File: src/rtl/loader_pkg.sv
// rtl/loader_pkg.sv - shared state encoding and header field widths for the instruction loader
package loader_pkg;

    localparam int HDR_COUNT_W       = 16;
    localparam int HDR_PC_W          = 16;
    localparam int MAX_WORDS_DEFAULT = 2048;
    localparam int ADDR_W_DEFAULT    = 11;

    typedef enum logic [2:0] {
        ST_IDLE  = 3'd0,
        ST_HDR   = 3'd1,
        ST_DATA  = 3'd2,
        ST_WRITE = 3'd3,
`ifdef LOADER_CHECKSUM_EN
        ST_CSUM  = 3'd4,
`endif
        ST_DONE  = 3'd5,
        ST_ERR   = 3'd6
    } state_t;

endpackage

File: src/rtl/instr_loader_if.sv
// rtl/instr_loader_if.sv - byte stream in and instruction-memory write bus out of the loader
interface loader_if #(
    parameter int ADDR_W = 11
);
    logic              rx_valid;
    logic              rx_ready;
    logic [7:0]        rx_data;
    logic              mem_wren;
    logic [ADDR_W-1:0] mem_addr;
    logic [31:0]       mem_data;

    // master is the loader: it consumes bytes and masters the memory write port
    modport master (
        input  rx_valid, rx_data,
        output rx_ready, mem_wren, mem_addr, mem_data
    );

    modport slave (
        output rx_valid, rx_data,
        input  rx_ready, mem_wren, mem_addr, mem_data
    );
endinterface

File: src/rtl/instr_loader_byte_packer.sv
// rtl/instr_loader_byte_packer.sv - shifts four LSB-first bytes into a 32-bit word
module byte_packer
    import loader_pkg::*;
(
    input  logic        clk,
    input  logic        rst,
    input  logic        clear,
    input  logic        shift_en,
    input  logic [7:0]  byte_in,
    output logic [31:0] word,
    output logic        word_done
);
    logic [1:0] byte_cnt;

    always_ff @(posedge clk or posedge rst) begin
        if (rst) begin
            word     <= '0;
            byte_cnt <= '0;
        end else if (clear) begin
            word     <= '0;
            byte_cnt <= '0;
        end else if (shift_en) begin
            word     <= {byte_in, word[31:8]};
            byte_cnt <= byte_cnt + 2'd1;
        end
    end

    // high on the edge that shifts in the fourth byte; word is complete the cycle after
    assign word_done = shift_en && (byte_cnt == 2'd3);
endmodule

File: src/rtl/instr_loader.sv
// rtl/instr_loader.sv - loads a length-prefixed image into instruction memory; LOADER_CHECKSUM_EN adds a trailing XOR check
module instr_loader
    import loader_pkg::*;
#(
    parameter int ADDR_W    = ADDR_W_DEFAULT,
    parameter int MAX_WORDS = MAX_WORDS_DEFAULT
) (
    input  logic              clk,
    input  logic              rst,
    input  logic              start,
    loader_if.master          bus,
    output logic [ADDR_W-1:0] start_pc,
    output logic              cpu_rst_n,
    output logic              done,
    output logic              err
);
    localparam logic [HDR_COUNT_W:0] MAX_WORDS_L = (HDR_COUNT_W+1)'(MAX_WORDS);

`ifdef LOADER_CHECKSUM_EN
    localparam state_t END_ST = ST_CSUM;
`else
    localparam state_t END_ST = ST_DONE;
`endif

    state_t                 state, state_nxt;
    logic                   go_hdr;
    logic                   ready;
    logic                   fire;
    logic [1:0]             hdr_idx;
    logic [7:0]             count_lo;
    logic [7:0]             pc_lo;
    logic [HDR_COUNT_W-1:0] count;
    logic [HDR_COUNT_W-1:0] words_done;
    logic [ADDR_W-1:0]      addr;
    logic [31:0]            pk_word;
    logic                   pk_done;
`ifdef LOADER_CHECKSUM_EN
    logic [7:0]             csum;
`endif

    assign fire = bus.rx_valid && ready;

    always_ff @(posedge clk or posedge rst) begin
        if (rst) state <= ST_IDLE;
        else     state <= state_nxt;
    end

    always_comb begin
        state_nxt = state;
        go_hdr    = 1'b0;
        unique case (state)
            ST_IDLE, ST_DONE, ST_ERR: begin
                if (start) begin
                    state_nxt = ST_HDR;
                    go_hdr    = 1'b1;
                end
            end
            ST_HDR: begin
                if (fire && hdr_idx == 2'd3) begin
                    if ({1'b0, count} > MAX_WORDS_L) state_nxt = ST_ERR;
                    else if (count != '0)            state_nxt = ST_DATA;
                    else                             state_nxt = END_ST;
                end
            end
            ST_DATA: begin
                if (pk_done) state_nxt = ST_WRITE;
            end
            ST_WRITE: begin
                if (words_done + 1'b1 == count) state_nxt = END_ST;
                else                            state_nxt = ST_DATA;
            end
`ifdef LOADER_CHECKSUM_EN
            ST_CSUM: begin
                if (fire) state_nxt = (bus.rx_data == csum) ? ST_DONE : ST_ERR;
            end
`endif
            default: state_nxt = ST_IDLE;
        endcase
    end

    always_comb begin
        ready = (state == ST_HDR) || (state == ST_DATA);
`ifdef LOADER_CHECKSUM_EN
        if (state == ST_CSUM) ready = 1'b1;
`endif
    end

    always_ff @(posedge clk or posedge rst) begin
        if (rst) begin
            hdr_idx    <= '0;
            count_lo   <= '0;
            pc_lo      <= '0;
            count      <= '0;
            words_done <= '0;
            addr       <= '0;
            start_pc   <= '0;
`ifdef LOADER_CHECKSUM_EN
            csum       <= '0;
`endif
        end else if (go_hdr) begin
            hdr_idx    <= '0;
            words_done <= '0;
            addr       <= '0;
`ifdef LOADER_CHECKSUM_EN
            csum       <= '0;
`endif
        end else begin
`ifdef LOADER_CHECKSUM_EN
            if (fire && (state == ST_HDR || state == ST_DATA))
                csum <= csum ^ bus.rx_data;
`endif
            if (fire && state == ST_HDR) begin
                hdr_idx <= hdr_idx + 2'd1;
                unique case (hdr_idx)
                    2'd0: count_lo <= bus.rx_data;
                    2'd1: count    <= {bus.rx_data, count_lo};
                    2'd2: pc_lo    <= bus.rx_data;
                    2'd3: start_pc <= ADDR_W'({bus.rx_data, pc_lo});
                    default: ;
                endcase
            end
            if (state == ST_WRITE) begin
                addr       <= addr + 1'b1;
                words_done <= words_done + 1'b1;
            end
        end
    end

    byte_packer u_packer (
        .clk       (clk),
        .rst       (rst),
        .clear     (go_hdr),
        .shift_en  (fire && state == ST_DATA),
        .byte_in   (bus.rx_data),
        .word      (pk_word),
        .word_done (pk_done)
    );

    assign bus.rx_ready = ready;
    assign bus.mem_wren = (state == ST_WRITE);
    assign bus.mem_addr = addr;
    assign bus.mem_data = pk_word;
    assign cpu_rst_n    = (state == ST_DONE);
    assign done         = (state == ST_DONE);
    assign err          = (state == ST_ERR);
endmodule

File: src/flat_wrapper.sv
// flat-port wrapper written by rule: the top's interface ports become plain ports
module instr_loader_flat import loader_pkg::*;
#(
    parameter int ADDR_W    = ADDR_W_DEFAULT,
    parameter int MAX_WORDS = MAX_WORDS_DEFAULT
)
  (clk, rst, start, start_pc, cpu_rst_n, done, err, bus_rx_valid, bus_rx_data, bus_rx_ready, bus_mem_wren, bus_mem_addr, bus_mem_data);
  loader_if #(.ADDR_W(ADDR_W)) bus_i ();
  input  logic clk;
  input  logic rst;
  input  logic start;
  output logic [ADDR_W-1:0] start_pc;
  output logic cpu_rst_n;
  output logic done;
  output logic err;
  input wire logic [$bits(bus_i.rx_valid)-1:0] bus_rx_valid;
  input wire logic [$bits(bus_i.rx_data)-1:0] bus_rx_data;
  output wire logic [$bits(bus_i.rx_ready)-1:0] bus_rx_ready;
  output wire logic [$bits(bus_i.mem_wren)-1:0] bus_mem_wren;
  output wire logic [$bits(bus_i.mem_addr)-1:0] bus_mem_addr;
  output wire logic [$bits(bus_i.mem_data)-1:0] bus_mem_data;
  assign bus_i.rx_valid = bus_rx_valid;
  assign bus_i.rx_data = bus_rx_data;
  assign bus_rx_ready = bus_i.rx_ready;
  assign bus_mem_wren = bus_i.mem_wren;
  assign bus_mem_addr = bus_i.mem_addr;
  assign bus_mem_data = bus_i.mem_data;
  instr_loader #(.ADDR_W(ADDR_W), .MAX_WORDS(MAX_WORDS)) u_core (.clk(clk), .rst(rst), .start(start), .bus(bus_i), .start_pc(start_pc), .cpu_rst_n(cpu_rst_n), .done(done), .err(err));
endmodule
File: config.mk
export PLATFORM = asap7
export DESIGN_NAME = instr_loader_flat
export DESIGN_NICKNAME = d
export VERILOG_FILES = /design/src/rtl/loader_pkg.sv /design/src/rtl/instr_loader_if.sv /design/src/rtl/instr_loader_byte_packer.sv /design/src/rtl/instr_loader.sv /design/src/flat_wrapper.sv
export SDC_FILE = /design/constraint.sdc
export NUM_CORES = 1
export LEC_CHECK = 0
export BUFFER_PORTS_ARGS = -buffer_cell BUFx4_ASAP7_75t_R
export CAP_MARGIN = 20
export CORE_MARGIN = 2
export CORE_UTILIZATION = 40
export CORNER = BC
export CTS_CLUSTER_DIAMETER = 10
export DETAILED_ROUTE_END_ITERATION = 12
export GPL_ROUTABILITY_DRIVEN = 0
export GPL_TIMING_DRIVEN = 0
export MAX_ROUTING_LAYER = M5
export SYNTH_ARGS = -nofsm -noshare
export SYNTH_HDL_FRONTEND = slang
export SYNTH_SLANG_ARGS = --single-unit
File: constraint.sdc
# times in ps, capacitances in fF
create_clock -name clk -period 560 [get_ports clk]
set_clock_uncertainty 20 [all_clocks]
set_input_delay 112 -clock clk [delete_from_list [all_inputs] [get_ports clk]]
set_output_delay 112 -clock clk [all_outputs]
set_load 10 [all_outputs]
# Yosys cells after proc, flatten, opt, wreduce, memory -nomap -nowiden
# Cells that the tools add are included.
[totals]
regBits = 109
inputBits = 12
[op_classes]
magnitude_cmp = 1
mux = 19
n_addsub = 4
reduce_logical = 18
bitwise_logic = 1
eq_ne = 13
[op_table]
columns = ["operator", "n"]
rows = [
  ["$mux W32", 2],
  ["$mux W16", 2],
  ["$mux W11", 2],
  ["$mux W3", 6],
  ["$add A16 B1 Y16 const B", 1],
  ["$eq A16 B16 Y1", 1],
  ["$gt A16 B12 Y1 const B", 1],
  ["$reduce_bool A16 Y1", 1],
  ["$reduce_and A3 Y1", 5],
  ["$pmux W3 S4", 1],
  ["$add A11 B1 Y11 const B", 1],
  ["$mux W2", 4],
  ["$eq A2 B2 Y1 const B", 3],
  ["$eq A3 B2 Y1 const B", 2],
  ["$eq A3 B3 Y1 const B", 2],
  ["$reduce_bool A2 Y1", 3],
  ["$logic_and A1 B1 Y1", 5],
  ["$add A2 B1 Y2 const B", 2],
  ["$ne A2 B1 Y1 const B", 2],
  ["$eq A3 B1 Y1 const B", 1],
  ["$logic_not A3 Y1", 1],
  ["$reduce_or A3 Y1", 1],
  ["$eq A2 B1 Y1 const B", 1],
  ["$logic_not A2 Y1", 1],
  ["4 further kinds", 5],
]

# Depth between registers and ports, before layout
# Gate-level depths: netlist (run 1).
[logic_depth]
depth_word = 7
mapped_depth = 9
ltp_nobuf = 7

# Cells and area by module
# Synthesis (run 1) repeated with hierarchy kept, for this count alone.
[hier_totals]
hier_cells = 569
hier_area_um2 = 85.337
[by_module_without_submodules]
columns = ["mod", "cells_per_inst", "area_each_um2", "seq_area_each_um2", "instances"]
rows = [
  ["instr_loader", 420, 61.907, 28.431, 1],
  ["byte_packer", 149, 23.430, 12.889, 1],
]

# Worst setup path after synthesis (run 1)
# OpenSTA, ideal clock, no wires.
[synth_timing]
kind = "reg-to-output"
startpoint = "register u_core.state[2]"
endpoint = "output port bus_mem_wren"
path_stages_with_launch = 6
t_arrival_ps = 173.0
path_slack_ps = 255.0
cell_sequence = "DFFASRHQNx1 INVx1 OR3x1 BUFx2 INVx1 BUFx2"
[synth_between]
elab_chain_len = 1
[synth_rtl]
columns = ["item", "line", "rtl"]
rows = [
  ["start: declaration", "instr_loader.sv:25", "state_t state, state_nxt;"],
  ["start signal: assignment", "instr_loader.sv:45", "else state <= state_nxt;"],
  ["$eq A3 B2 Y1", "instr_loader.sv:140", "assign bus.mem_wren = (state == ST_WRITE);"],
  ["end: declaration", "flat_wrapper.sv:19", "output wire logic [$bits(bus_i.mem_wren)-1:0] bus_mem_wren;"],
]
# Every way passes these cells.

# Worst setup path in the final report (run 1)
# Same ends and word-level chain as after synthesis.

==> results.sh, run 1 <==
export IMPL_status="finished, final reports clean"
export IMPL_viasPerCell=6.521
export IMPL_placementRows=52
export IMPL_ctsHoldBuffers=0
export IMPL_final_nets=769
export IMPL_syn_inst=566
export IMPL_num_vias=5647
export IMPL_hold_viol=0
export IMPL_yosysWarnings=1
export IMPL_ctsResizeCount=0
export IMPL_clock_sinks=109
export IMPL_power_mw=1.363
export IMPL_relSlewSlack_pct=57.01
export IMPL_dr_wl_m3_um=841
export IMPL_min_period_ps=407.3
export IMPL_clk_latency_ps=51
export IMPL_fmax_ghz=2.455
export IMPL_die_area_um2=335.1
export IMPL_multi_input_area_um2=34.66
export IMPL_final_max_slew_viol_count=0
export IMPL_clk_pin_slew_ps=25
export IMPL_wl_m2_um=705
export IMPL_fin_tns_setup_ps=0
export IMPL_core_area_um2=199.4
export IMPL_fin_crit_sh_pct=72.72
export IMPL_cts_path_max_buffers=2
export IMPL_crit_type="flip-flop to output pin"
export IMPL_numCtsBuffers=9
export IMPL_io_buffers=70
export IMPL_fillers=1046
export IMPL_grt_max_degree=40
export IMPL_synth_seq_area_share_pct=50.46
export IMPL_drt_iter0_markers=178
export IMPL_grt_pass1_wl_mm=2.774
export IMPL_synth_seq_cells=109
export IMPL_ant_nets=0
export IMPL_grt_use_total_pct=8.180
export IMPL_r2r_end="u_core.bus.mem_addr[10]"
export IMPL_required_ps=428
export IMPL_synth_cell_type_count=33
export IMPL_power_density_nw_per_um2=13670
export IMPL_reg2reg_from="u_core.state[2]"
export IMPL_htreeDepth=3
export IMPL_drv_cap=0
export IMPL_grt_pass1_vias=5230
export IMPL_reg2reg_depth=8
export IMPL_start_util_pct=41.06
export IMPL_cts_root_buf="BUFx4"
export IMPL_max_slew_worst_pin_slew_ps=137.6
export IMPL_m4_length_um=141
export IMPL_rsz0062_at_grt="false"
export IMPL_cp_max_fo=10
export IMPL_register_area_um2=41.32
export IMPL_place_area_um2=97.44
export IMPL_holdPathStages=1
export IMPL_syn_to_final_growth_pct=21.72
export IMPL_syn_area_per_cell_um2=0.1447
export IMPL_r2r_slack_ps=253
export IMPL_dp_hpwl_mm=1.274
export IMPL_end_kind="output pin"
export IMPL_start_kind="flip-flop"
export IMPL_die_w_um=18.31
export IMPL_cts_setup_buffers=0
export IMPL_holdPathEnd="u_core.count[2]"
export IMPL_postLayoutCellArea_um2=99.67
export IMPL_hold_class="flip-flop to flip-flop"
export IMPL_drc=0
export IMPL_grt_ovfl_total=0
export IMPL_ir_drop_uv=3352
export IMPL_worstHoldStart="u_core.count[2]"
export IMPL_cts_tree="built"
export IMPL_wire_per_inst_um=1.993
export IMPL_drive_gt1_share_pct=29.53
export IMPL_num_antenna_cells=0
export IMPL_routed_wl_mm=1.726
export IMPL_arrival_ps=275
export IMPL_p_leak_nw=53.21
export IMPL_first_pass_iters=3
export IMPL_setup_viol=0
export IMPL_die_h_um=18.31
export IMPL_netlist_area_um2=81.88
export IMPL_ioPinCount=71
-- power by group --
group | switching, mW | internal, mW | total [mW]
sequential | 0.0668 | 0.371 | 0.438
clock | 0.109 | 0.0623 | 0.171
combinational | 0.431 | 0.323 | 0.754
total | 0.607 | 0.756 | 1.36
-- cells by family (layout without fill, tap and decap cells) --
family / after synthesis / in the layout / share of synthesized area, %
compound gates: 136 / 136 / 16.61
other cells: 1 / 109 / 0.05342
buf+inv: 108 / 196 / 7.158
flops: 109 / 109 / 50.46
simple gates: 189 / 189 / 21.17
xor+xnor: 23 / 23 / 4.541
-- registers in the layout, summed over array words and instances (netlist names) --
register and count:
u_core.state 3, u_core.u_packer.word 32, u_core.words_done 16, u_core.pc_lo 8, u_core.hdr_idx 2, u_core.start_pc 11, u_core.count_lo 8, u_core.u_packer.byte_cnt 2
u_core.count 16, u_core.bus.mem_addr 11
-- cell usage after synthesis --
master	instances	area [um^2]
OR5x1	4	0.4666
OR4x2	2	0.2333
TIEHIx1	1	0.04374
NAND3x1	1	0.1604
AND5x1	3	0.3499
NAND2x1	57	4.986
AND3x1	59	5.161
BUFx6f	2	0.2916
OR2x4	2	0.2333
AOI21x1	8	0.9331
OA21x2	53	5.409
NOR2x1	8	0.6998
NOR3x1	1	0.1604
AO21x1	54	4.724
OAI21x1	12	1.400
AND2x2	9	0.7873
INVx1	75	3.281
OR2x2	11	0.9623
AO32x1	3	0.3499
BUFx2	29	2.114
DFFASRHQNx1	109	41.32
OR3x2	1	0.1021
XOR2x2	11	1.764
AND4x1	7	0.7144
OR3x4	1	0.1312
BUFx3	2	0.1750
OR4x1	12	1.225
XNOR2x2	10	1.604
OAI22x1	2	0.2916
AO221x1	1	0.1458
XNOR2x1	2	0.3499
OR3x1	11	0.9623
OA211x2	3	0.3499
-- metrics by stage --
stage / hold WS (ps) / setup WS, ps / util, % / cells
5_1_grt: 26.31 / 142.7 / 49.99 / 866
2_1_floorplan: 21.00 / 226.9 / - / 674
3_3_place_gp: 24.68 / 154.8 / 48.54 / 848
6_report: 24.46 / 152.7 / 49.99 / 866
4_1_cts: 24.73 / 151.9 / 49.99 / 866
3_5_place_dp: 24.21 / 212.2 / 48.87 / 850
-- worst max path at each step --
| stage | end | slack, ps | cells after the start | from |
|---|---|---|---|---|
| floorplan | u_core.bus.mem_addr[0] | 227 | 1 | rst |
| global placement | u_core.words_done[2] | 155 | 2 | rst |
| detailed placement | bus_mem_wren | 212 | 6 | u_core.state[2] |
| CTS | bus_mem_wren | 152 | 6 | u_core.state[2] |
| global route | bus_mem_wren | 143 | 6 | u_core.state[2] |
| finish | bus_mem_wren | 153 | 6 | u_core.state[2] |
-- cells in the final DEF (no fill, tap or decap), drive strengths merged --
cell / count
CKINVDC: 2
OA211: 3
NAND2: 57
OR2: 13
AO21: 54
OR4: 14
AND4: 7
AO221: 1
NOR2: 8
OR5: 4
AND5: 3
NOR3: 1
XOR2: 11
OAI21: 12
DFFASRHQN: 109
BUF: 116
TIEHI: 109
OAI22: 2
AND2: 9
OR3: 13
XNOR2: 12
AO32: 3
OA21: 53
INV: 78
AOI21: 8
NAND3: 1
AND3: 59
-- critical path: stages, from the launching register on --
cell,delay (ps)
DFFASRHQNx1,55
INVx1,20
OR3x1,23
BUFx2,22
INVx1,33
BUFx2,34
BUFx4,31
-- cell type report --
class | instances | area share, %
inverters | 75 | 3.306
clock buffers | 11 | 1.229
tie cells | 109 | 4.783
plain buffers | 33 | 2.589
clock inverters | 5 | 1.009
well taps | 104 | 3.043
repair buffers | 72 | 7.812
flip-flops and latches | 109 | 41.46
multi-input cells | 348 | 34.77
-- metal layers --
| layer | global-route usage, % | vias to the layer above | share of wire, % |
|---|---|---|---|
| M7 | - | - | 0 |
| M4 | 1.841 | 51 | 8.2 |
| M2 | 14.90 | 3170 | 41 |
| M1 | - | 2147 | - |
| M6 | - | 0 | 0 |
| M3 | 12.28 | 279 | 49 |
| M5 | 1.609 | 0 | 2.2 |
No activity file was read; power rests on OpenSTA's default activity.
==> run 2: changes to the inputs <==
Settings changed: ABC_AREA set to 1.
Clock period 560 ps to 410 ps, I/O delays scaled along.
==> results.sh, run 2 <==
export IMPL_fmax_ghz=3.056
export IMPL_synth_xor_area_share_pct=2.252
export IMPL_htreeDepth=3
export IMPL_arrival_ps=225
export IMPL_fin_tns_setup_ps=0
export IMPL_top_regs="u_core.u_packer.word (32), u_core.count (16), u_core.words_done (16)"
export IMPL_grt_use_total_pct=8.508
export IMPL_synthTopCellsByArea="DFFASRHQNx1 (48%), NOR2x1 (8.4%), AO32x1 (6.1%), INVx1 (5.8%), AO21x1 (4.8%)"
export IMPL_clk_latency_ps=53
export IMPL_fin_crit_sh_pct=79.81
export IMPL_min_period_ps=327.2
export IMPL_first_pass_iters=4
export IMPL_place_area_um2=101.6
export IMPL_fillers=1105
export IMPL_cp_max_fo=10
export IMPL_final_max_slew_viol_count=0
export IMPL_synthSimpleGateAreaFrac_pct=21.81
export IMPL_grt_pass1_wl_mm=2.917
export IMPL_viasPerCell=6.671
export IMPL_drive_gt1_share_pct=20.45
export IMPL_synth_most_common_cell="INVx1"
export IMPL_placementRows=53
export IMPL_die_w_um=18.67
export IMPL_synth_comb_area_leader="simple AND/OR/NAND/NOR gates"
export IMPL_p_leak_nw=48.80
export IMPL_syn_to_final_growth_pct=20.34
export IMPL_synth_cell_type_count=31
export IMPL_num_vias=6091
export IMPL_synth_compound_area_share_pct=18.95
export IMPL_yosys_top_cells_count="INVx1 (115), DFFASRHQNx1 (109), NOR2x1 (83)"
export IMPL_cts_root_buf="BUFx4"
export IMPL_setup_slack_ps=82.78
export IMPL_cts_path_max_buffers=2
export IMPL_num_antenna_cells=0
export IMPL_setup_viol=0
export IMPL_start_util_pct=41.26
export IMPL_drc=0
export IMPL_grt_ovfl_total=0
export IMPL_grt_max_degree=44
export IMPL_ant_nets=0
export IMPL_hold_class="flip-flop to flip-flop"
export IMPL_io_buffers=69
export IMPL_die_area_um2=348.6
export IMPL_post_place_ws_ps=131.0
export IMPL_drv_cap=0
export IMPL_relSlewSlack_pct=58.62
export IMPL_status="finished, final reports clean"
export IMPL_cts_setup_buffers=0
export IMPL_top_register="u_core.u_packer.word"
export IMPL_cts_tree="built"
export IMPL_core_area_um2=208.6
export IMPL_postLayoutCellArea_um2=103.6
export IMPL_clk_pin_slew_ps=25
export IMPL_required_ps=308
export IMPL_crit_type="flip-flop to output pin"
export IMPL_synth_seq_area_share_pct=47.99
export IMPL_clock_sinks=109
export IMPL_synthArstFlopShare_pct=100.0
export IMPL_max_slew_worst_pin_slew_ps=132.4
export IMPL_yosysWarnings=1
export IMPL_yosysTopAreaCell="DFFASRHQNx1"
export IMPL_final_cell_mix="INVx1 (114), DFFASRHQNx1 (109), TIEHIx1 (109), NOR2x1 (83), BUFx4 (78)"
export IMPL_start_kind="flip-flop"
export IMPL_netlist_area_um2=86.10
export IMPL_ctsResizeCount=0
export IMPL_syn_area_per_cell_um2=0.1404
export IMPL_ctsHoldBuffers=0
export IMPL_final_nets=815
export IMPL_routed_wl_mm=1.850
export IMPL_dp_hpwl_mm=1.429
export IMPL_largest_register_ffs=32
export IMPL_synthAdderAreaFrac_pct=0
export IMPL_ioPinCount=71
export IMPL_multi_input_area_um2=37.03
export IMPL_grt_pass1_vias=5671
export IMPL_register_area_um2=41.32
export IMPL_drt_iter0_markers=174
export IMPL_end_kind="output pin"
export IMPL_wire_per_inst_um=2.026
export IMPL_hold_viol=0
export IMPL_synth_top_cell_area_share_pct=47.99
export IMPL_syn_inst=613
export IMPL_numCtsBuffers=9
export IMPL_final_common_cell="INVx1"
export IMPL_synth_ff_type="DFFASRHQNx1"
export IMPL_synth_seq_cells=109
export IMPL_rsz0062_at_grt="false"
export IMPL_ir_drop_uv=4849
export IMPL_die_h_um=18.67
export IMPL_power_density_nw_per_um2=17370
[run 2: power by group]
part           internal (mW)  switching, mW
Sequential             0.503         0.0996
Clock                 0.0670          0.148
Combinational          0.383          0.599
Total                  0.953          0.847
[run 2: path summary, 6_finish.rpt]
kind,cells past startpoint,end,slack (ps),from
setup / recovery,4,bus_mem_wren,83,u_core.state[0]
hold / removal,1,u_core.words_done[7],27,u_core.words_done[7]
setup reg to reg,7,u_core.count_lo[5],125,u_core.state[2]
hold reg to reg,1,u_core.words_done[7],27,u_core.words_done[7]
max in group asynchronous,4,u_core.count[12],229,rst
min in group asynchronous,2,u_core.u_packer.word[4],41,rst
[run 2: logic make-up after synthesis]
| group | after synthesis |
|---|---|
| and+or+nand+nor | 191 |
| buffers and inverters | 147 |
| other | 1 |
| xor gates and xnor gates | 12 |
| AOI/OAI and AO/OA | 153 |
| DFF | 109 |
[run 2: area by class of cell]
cell class / count / share of cell area [%]
tie: 109 / 4.602
inverter: 117 / 4.996
clock inverter: 6 / 1.041
buffer: 30 / 2.449
tap: 106 / 2.983
timing repair buffer: 71 / 7.416
multi-input combinational: 356 / 35.74
sequential: 109 / 39.88
clock buffer: 9 / 0.8866
[run 2: through the flow]
step | instances | total power [mW] | hold slack, ps | utilization, %
after floorplan | 721 | 1.403 | 24.31 | -
after global placement | 896 | 1.590 | 25.53 | 48.39
after detailed placement | 898 | 1.598 | 26.20 | 48.70
after CTS | 913 | 1.809 | 26.35 | 49.66
after global routing | 913 | 1.863 | 24.25 | 49.66
final | 913 | 1.799 | 26.66 | 49.66
[run 2: critical path, stage by stage (launching register included)]
cell and delay, ps:
DFFASRHQNx1 60, INVx1 27, AND3x1 36, BUFx6f 22, BUFx4 27
[run 2: metal layers]
metal | global-route usage, % | vias to the layer above | routed length [um]
M6 | - | 0 | 0
M4 | 3.324 | 40 | 209
M7 | - | - | 0
M2 | 14.07 | 3439 | 681
M3 | 13.27 | 342 | 924
M5 | 1.170 | 0 | 34
M1 | - | 2270 | -
==> run 3: changes to the inputs <==
Clock period 410 ps to 310 ps, I/O delays scaled along.
==> results.sh, run 3 (synthesis gave the netlist of run 2 again) <==
export IMPL_status="finished, final reports clean"
export IMPL_power_density_nw_per_um2=22980
export IMPL_reg2reg_from="u_core.state[2]"
export IMPL_p_seq_share_pct=33.3
export IMPL_power_mw=2.383
export IMPL_r2r_end="u_core.count_lo[5]"
export IMPL_wire_per_inst_um=2.026
export IMPL_hold_class="input port to flip-flop"
export IMPL_reg2reg_depth=7
export IMPL_fmax_ghz=3.400
export IMPL_setup_viol=0
export IMPL_min_period_ps=294.1
export IMPL_first_pass_iters=4
export IMPL_clk_latency_ps=53
export IMPL_dr_wl_m3_um=930
export IMPL_syn_to_final_growth_pct=20.44
export IMPL_num_antenna_cells=0
export IMPL_end_kind="output pin"
export IMPL_fin_tns_setup_ps=0
export IMPL_ant_nets=0
export IMPL_top_regs="u_core.u_packer.word (32), u_core.count (16), u_core.words_done (16)"
export IMPL_ioPinCount=71
export IMPL_slowest_stage="DFFASRHQNx1"
export IMPL_htreeDepth=3
export IMPL_setup_slack_ps=15.92
export IMPL_r2r_slack_ps=25
export IMPL_routed_wl_mm=1.852
export IMPL_viasPerCell=6.624
export IMPL_final_common_cell="INVx1"
export IMPL_place_area_um2=101.6
export IMPL_p_int_mw=1.263
export IMPL_dp_cells=898
export IMPL_numCtsBuffers=9
export IMPL_core_area_um2=208.6
export IMPL_grt_pass1_wl_mm=2.918
export IMPL_die_area_um2=348.6
export IMPL_drc=0
export IMPL_switching_power_mw=1.120
export IMPL_wl_m2_um=689
export IMPL_path_cells="BUFx2 -> INVx1 -> AND3x1 -> BUFx6f -> BUFx4"
export IMPL_p_leak_nw=48.86
export IMPL_power_share_switching_pct=47.00
export IMPL_num_vias=6054
export IMPL_crit_type="flip-flop to output pin"
export IMPL_hold_viol=0
export IMPL_cts_root_buf="BUFx4"
export IMPL_holdWs_ps=9.054
export IMPL_stdcell_count=914
export IMPL_grt_pass1_vias=5671
export IMPL_arrival_ps=212
export IMPL_clk_pin_slew_ps=28
export IMPL_holdPathEnd="u_core.u_packer.word[24]"
export IMPL_register_area_um2=41.32
export IMPL_post_place_ws_ps=31.02
export IMPL_grt_max_degree=44
export IMPL_utilization_pct=49.70
export IMPL_cpPeakStageDelay_ps=41
export IMPL_fin_crit_sh_pct=94.86
export IMPL_final_cell_mix="INVx1 (114), DFFASRHQNx1 (109), TIEHIx1 (109), NOR2x1 (83), BUFx4 (78)"
export IMPL_cts_setup_buffers=1
export IMPL_m4_length_um=198
export IMPL_drt_iter0_markers=173
export IMPL_grt_use_total_pct=8.510
export IMPL_cts_path_max_buffers=2
export IMPL_fillers=1106
export IMPL_multi_input_area_um2=37.03
export IMPL_drive_gt1_share_pct=20.54
export IMPL_rsz0062_at_grt="false"
export IMPL_postLayoutCellArea_um2=103.7
export IMPL_start_util_pct=41.26
export IMPL_top_register="u_core.u_packer.word"
export IMPL_die_h_um=18.67
export IMPL_pwr_share_comb_pct=54.8
export IMPL_dp_hpwl_mm=1.429
export IMPL_die_w_um=18.67
export IMPL_final_max_slew_viol_count=0
export IMPL_largest_register_ffs=32
export IMPL_ctsResizeCount=0
export IMPL_max_slew_worst_pin_slew_ps=132.3
export IMPL_grt_ovfl_total=0
export IMPL_ir_drop_uv=6659
export IMPL_start_kind="flip-flop"
export IMPL_holdPathStages=2
export IMPL_required_ps=228
export IMPL_placementRows=53
export IMPL_worstHoldStart="bus_rx_data[0]"
export IMPL_clock_sinks=109
export IMPL_cts_tree="built"
export IMPL_final_nets=816
export IMPL_p_clk_share_pct=11.9
export IMPL_io_buffers=69
export IMPL_ctsHoldBuffers=0
export IMPL_drv_cap=0
export IMPL_cp_max_fo=10
export IMPL_relSlewSlack_pct=58.67
==> run 3: changes by cell type in the layout (fill, tap and decap cells not counted), sizes merged <==
| cell | change |
|---|---|
| BUF | +1 |
==> run 3: worst max path at each step <==
stage                     from                     end  slack [ps]  cells after the start
2_1_floorplan              rst  u_core.bus.mem_addr[0]          27                      1
3_3_place_gp               rst    u_core.words_done[0]         -46                      2
3_5_place_dp   u_core.state[2]         u_core.pc_lo[7]          31                      7
4_1_cts        u_core.state[1]            bus_mem_wren          13                      5
5_1_grt        u_core.state[1]            bus_mem_wren           6                      5
6_report       u_core.state[1]            bus_mem_wren          16                      5
==> run 3: cell type report <==
class | count | area share [%]
tap | 106 | 2.981
timing repair buffer | 72 | 7.494
clock inverter | 6 | 1.040
buffer | 30 | 2.447
inverter | 117 | 4.992
tie | 109 | 4.598
multi-input combinational | 356 | 35.71
sequential | 109 | 39.85
clock buffer | 9 | 0.8858
==> run 3: critical path: cells and delay by family (launching register included) <==
family / cells / cell delay [ps]
buffers and inverters: 4 / 85
flip-flops: 1 / 41
AND/OR/NAND/NOR: 1 / 33
==> run 3: power by group through the flow <==
stage	Clock [mW]	Combinational, mW	Sequential [mW]
floorplan	0	1.06	0.798
global placement	0	1.29	0.813
detailed placement	0	1.30	0.811
CTS	0.289	1.31	0.793
global route	0.303	1.36	0.803
finish	0.284	1.31	0.793
==> run 3: per-layer routing <==
layer	GRT usage (%)	share of wire, %
M7	-	0
M6	-	0
M5	1.170	1.8
M4	3.324	11
M3	13.27	50
M2	14.07	37
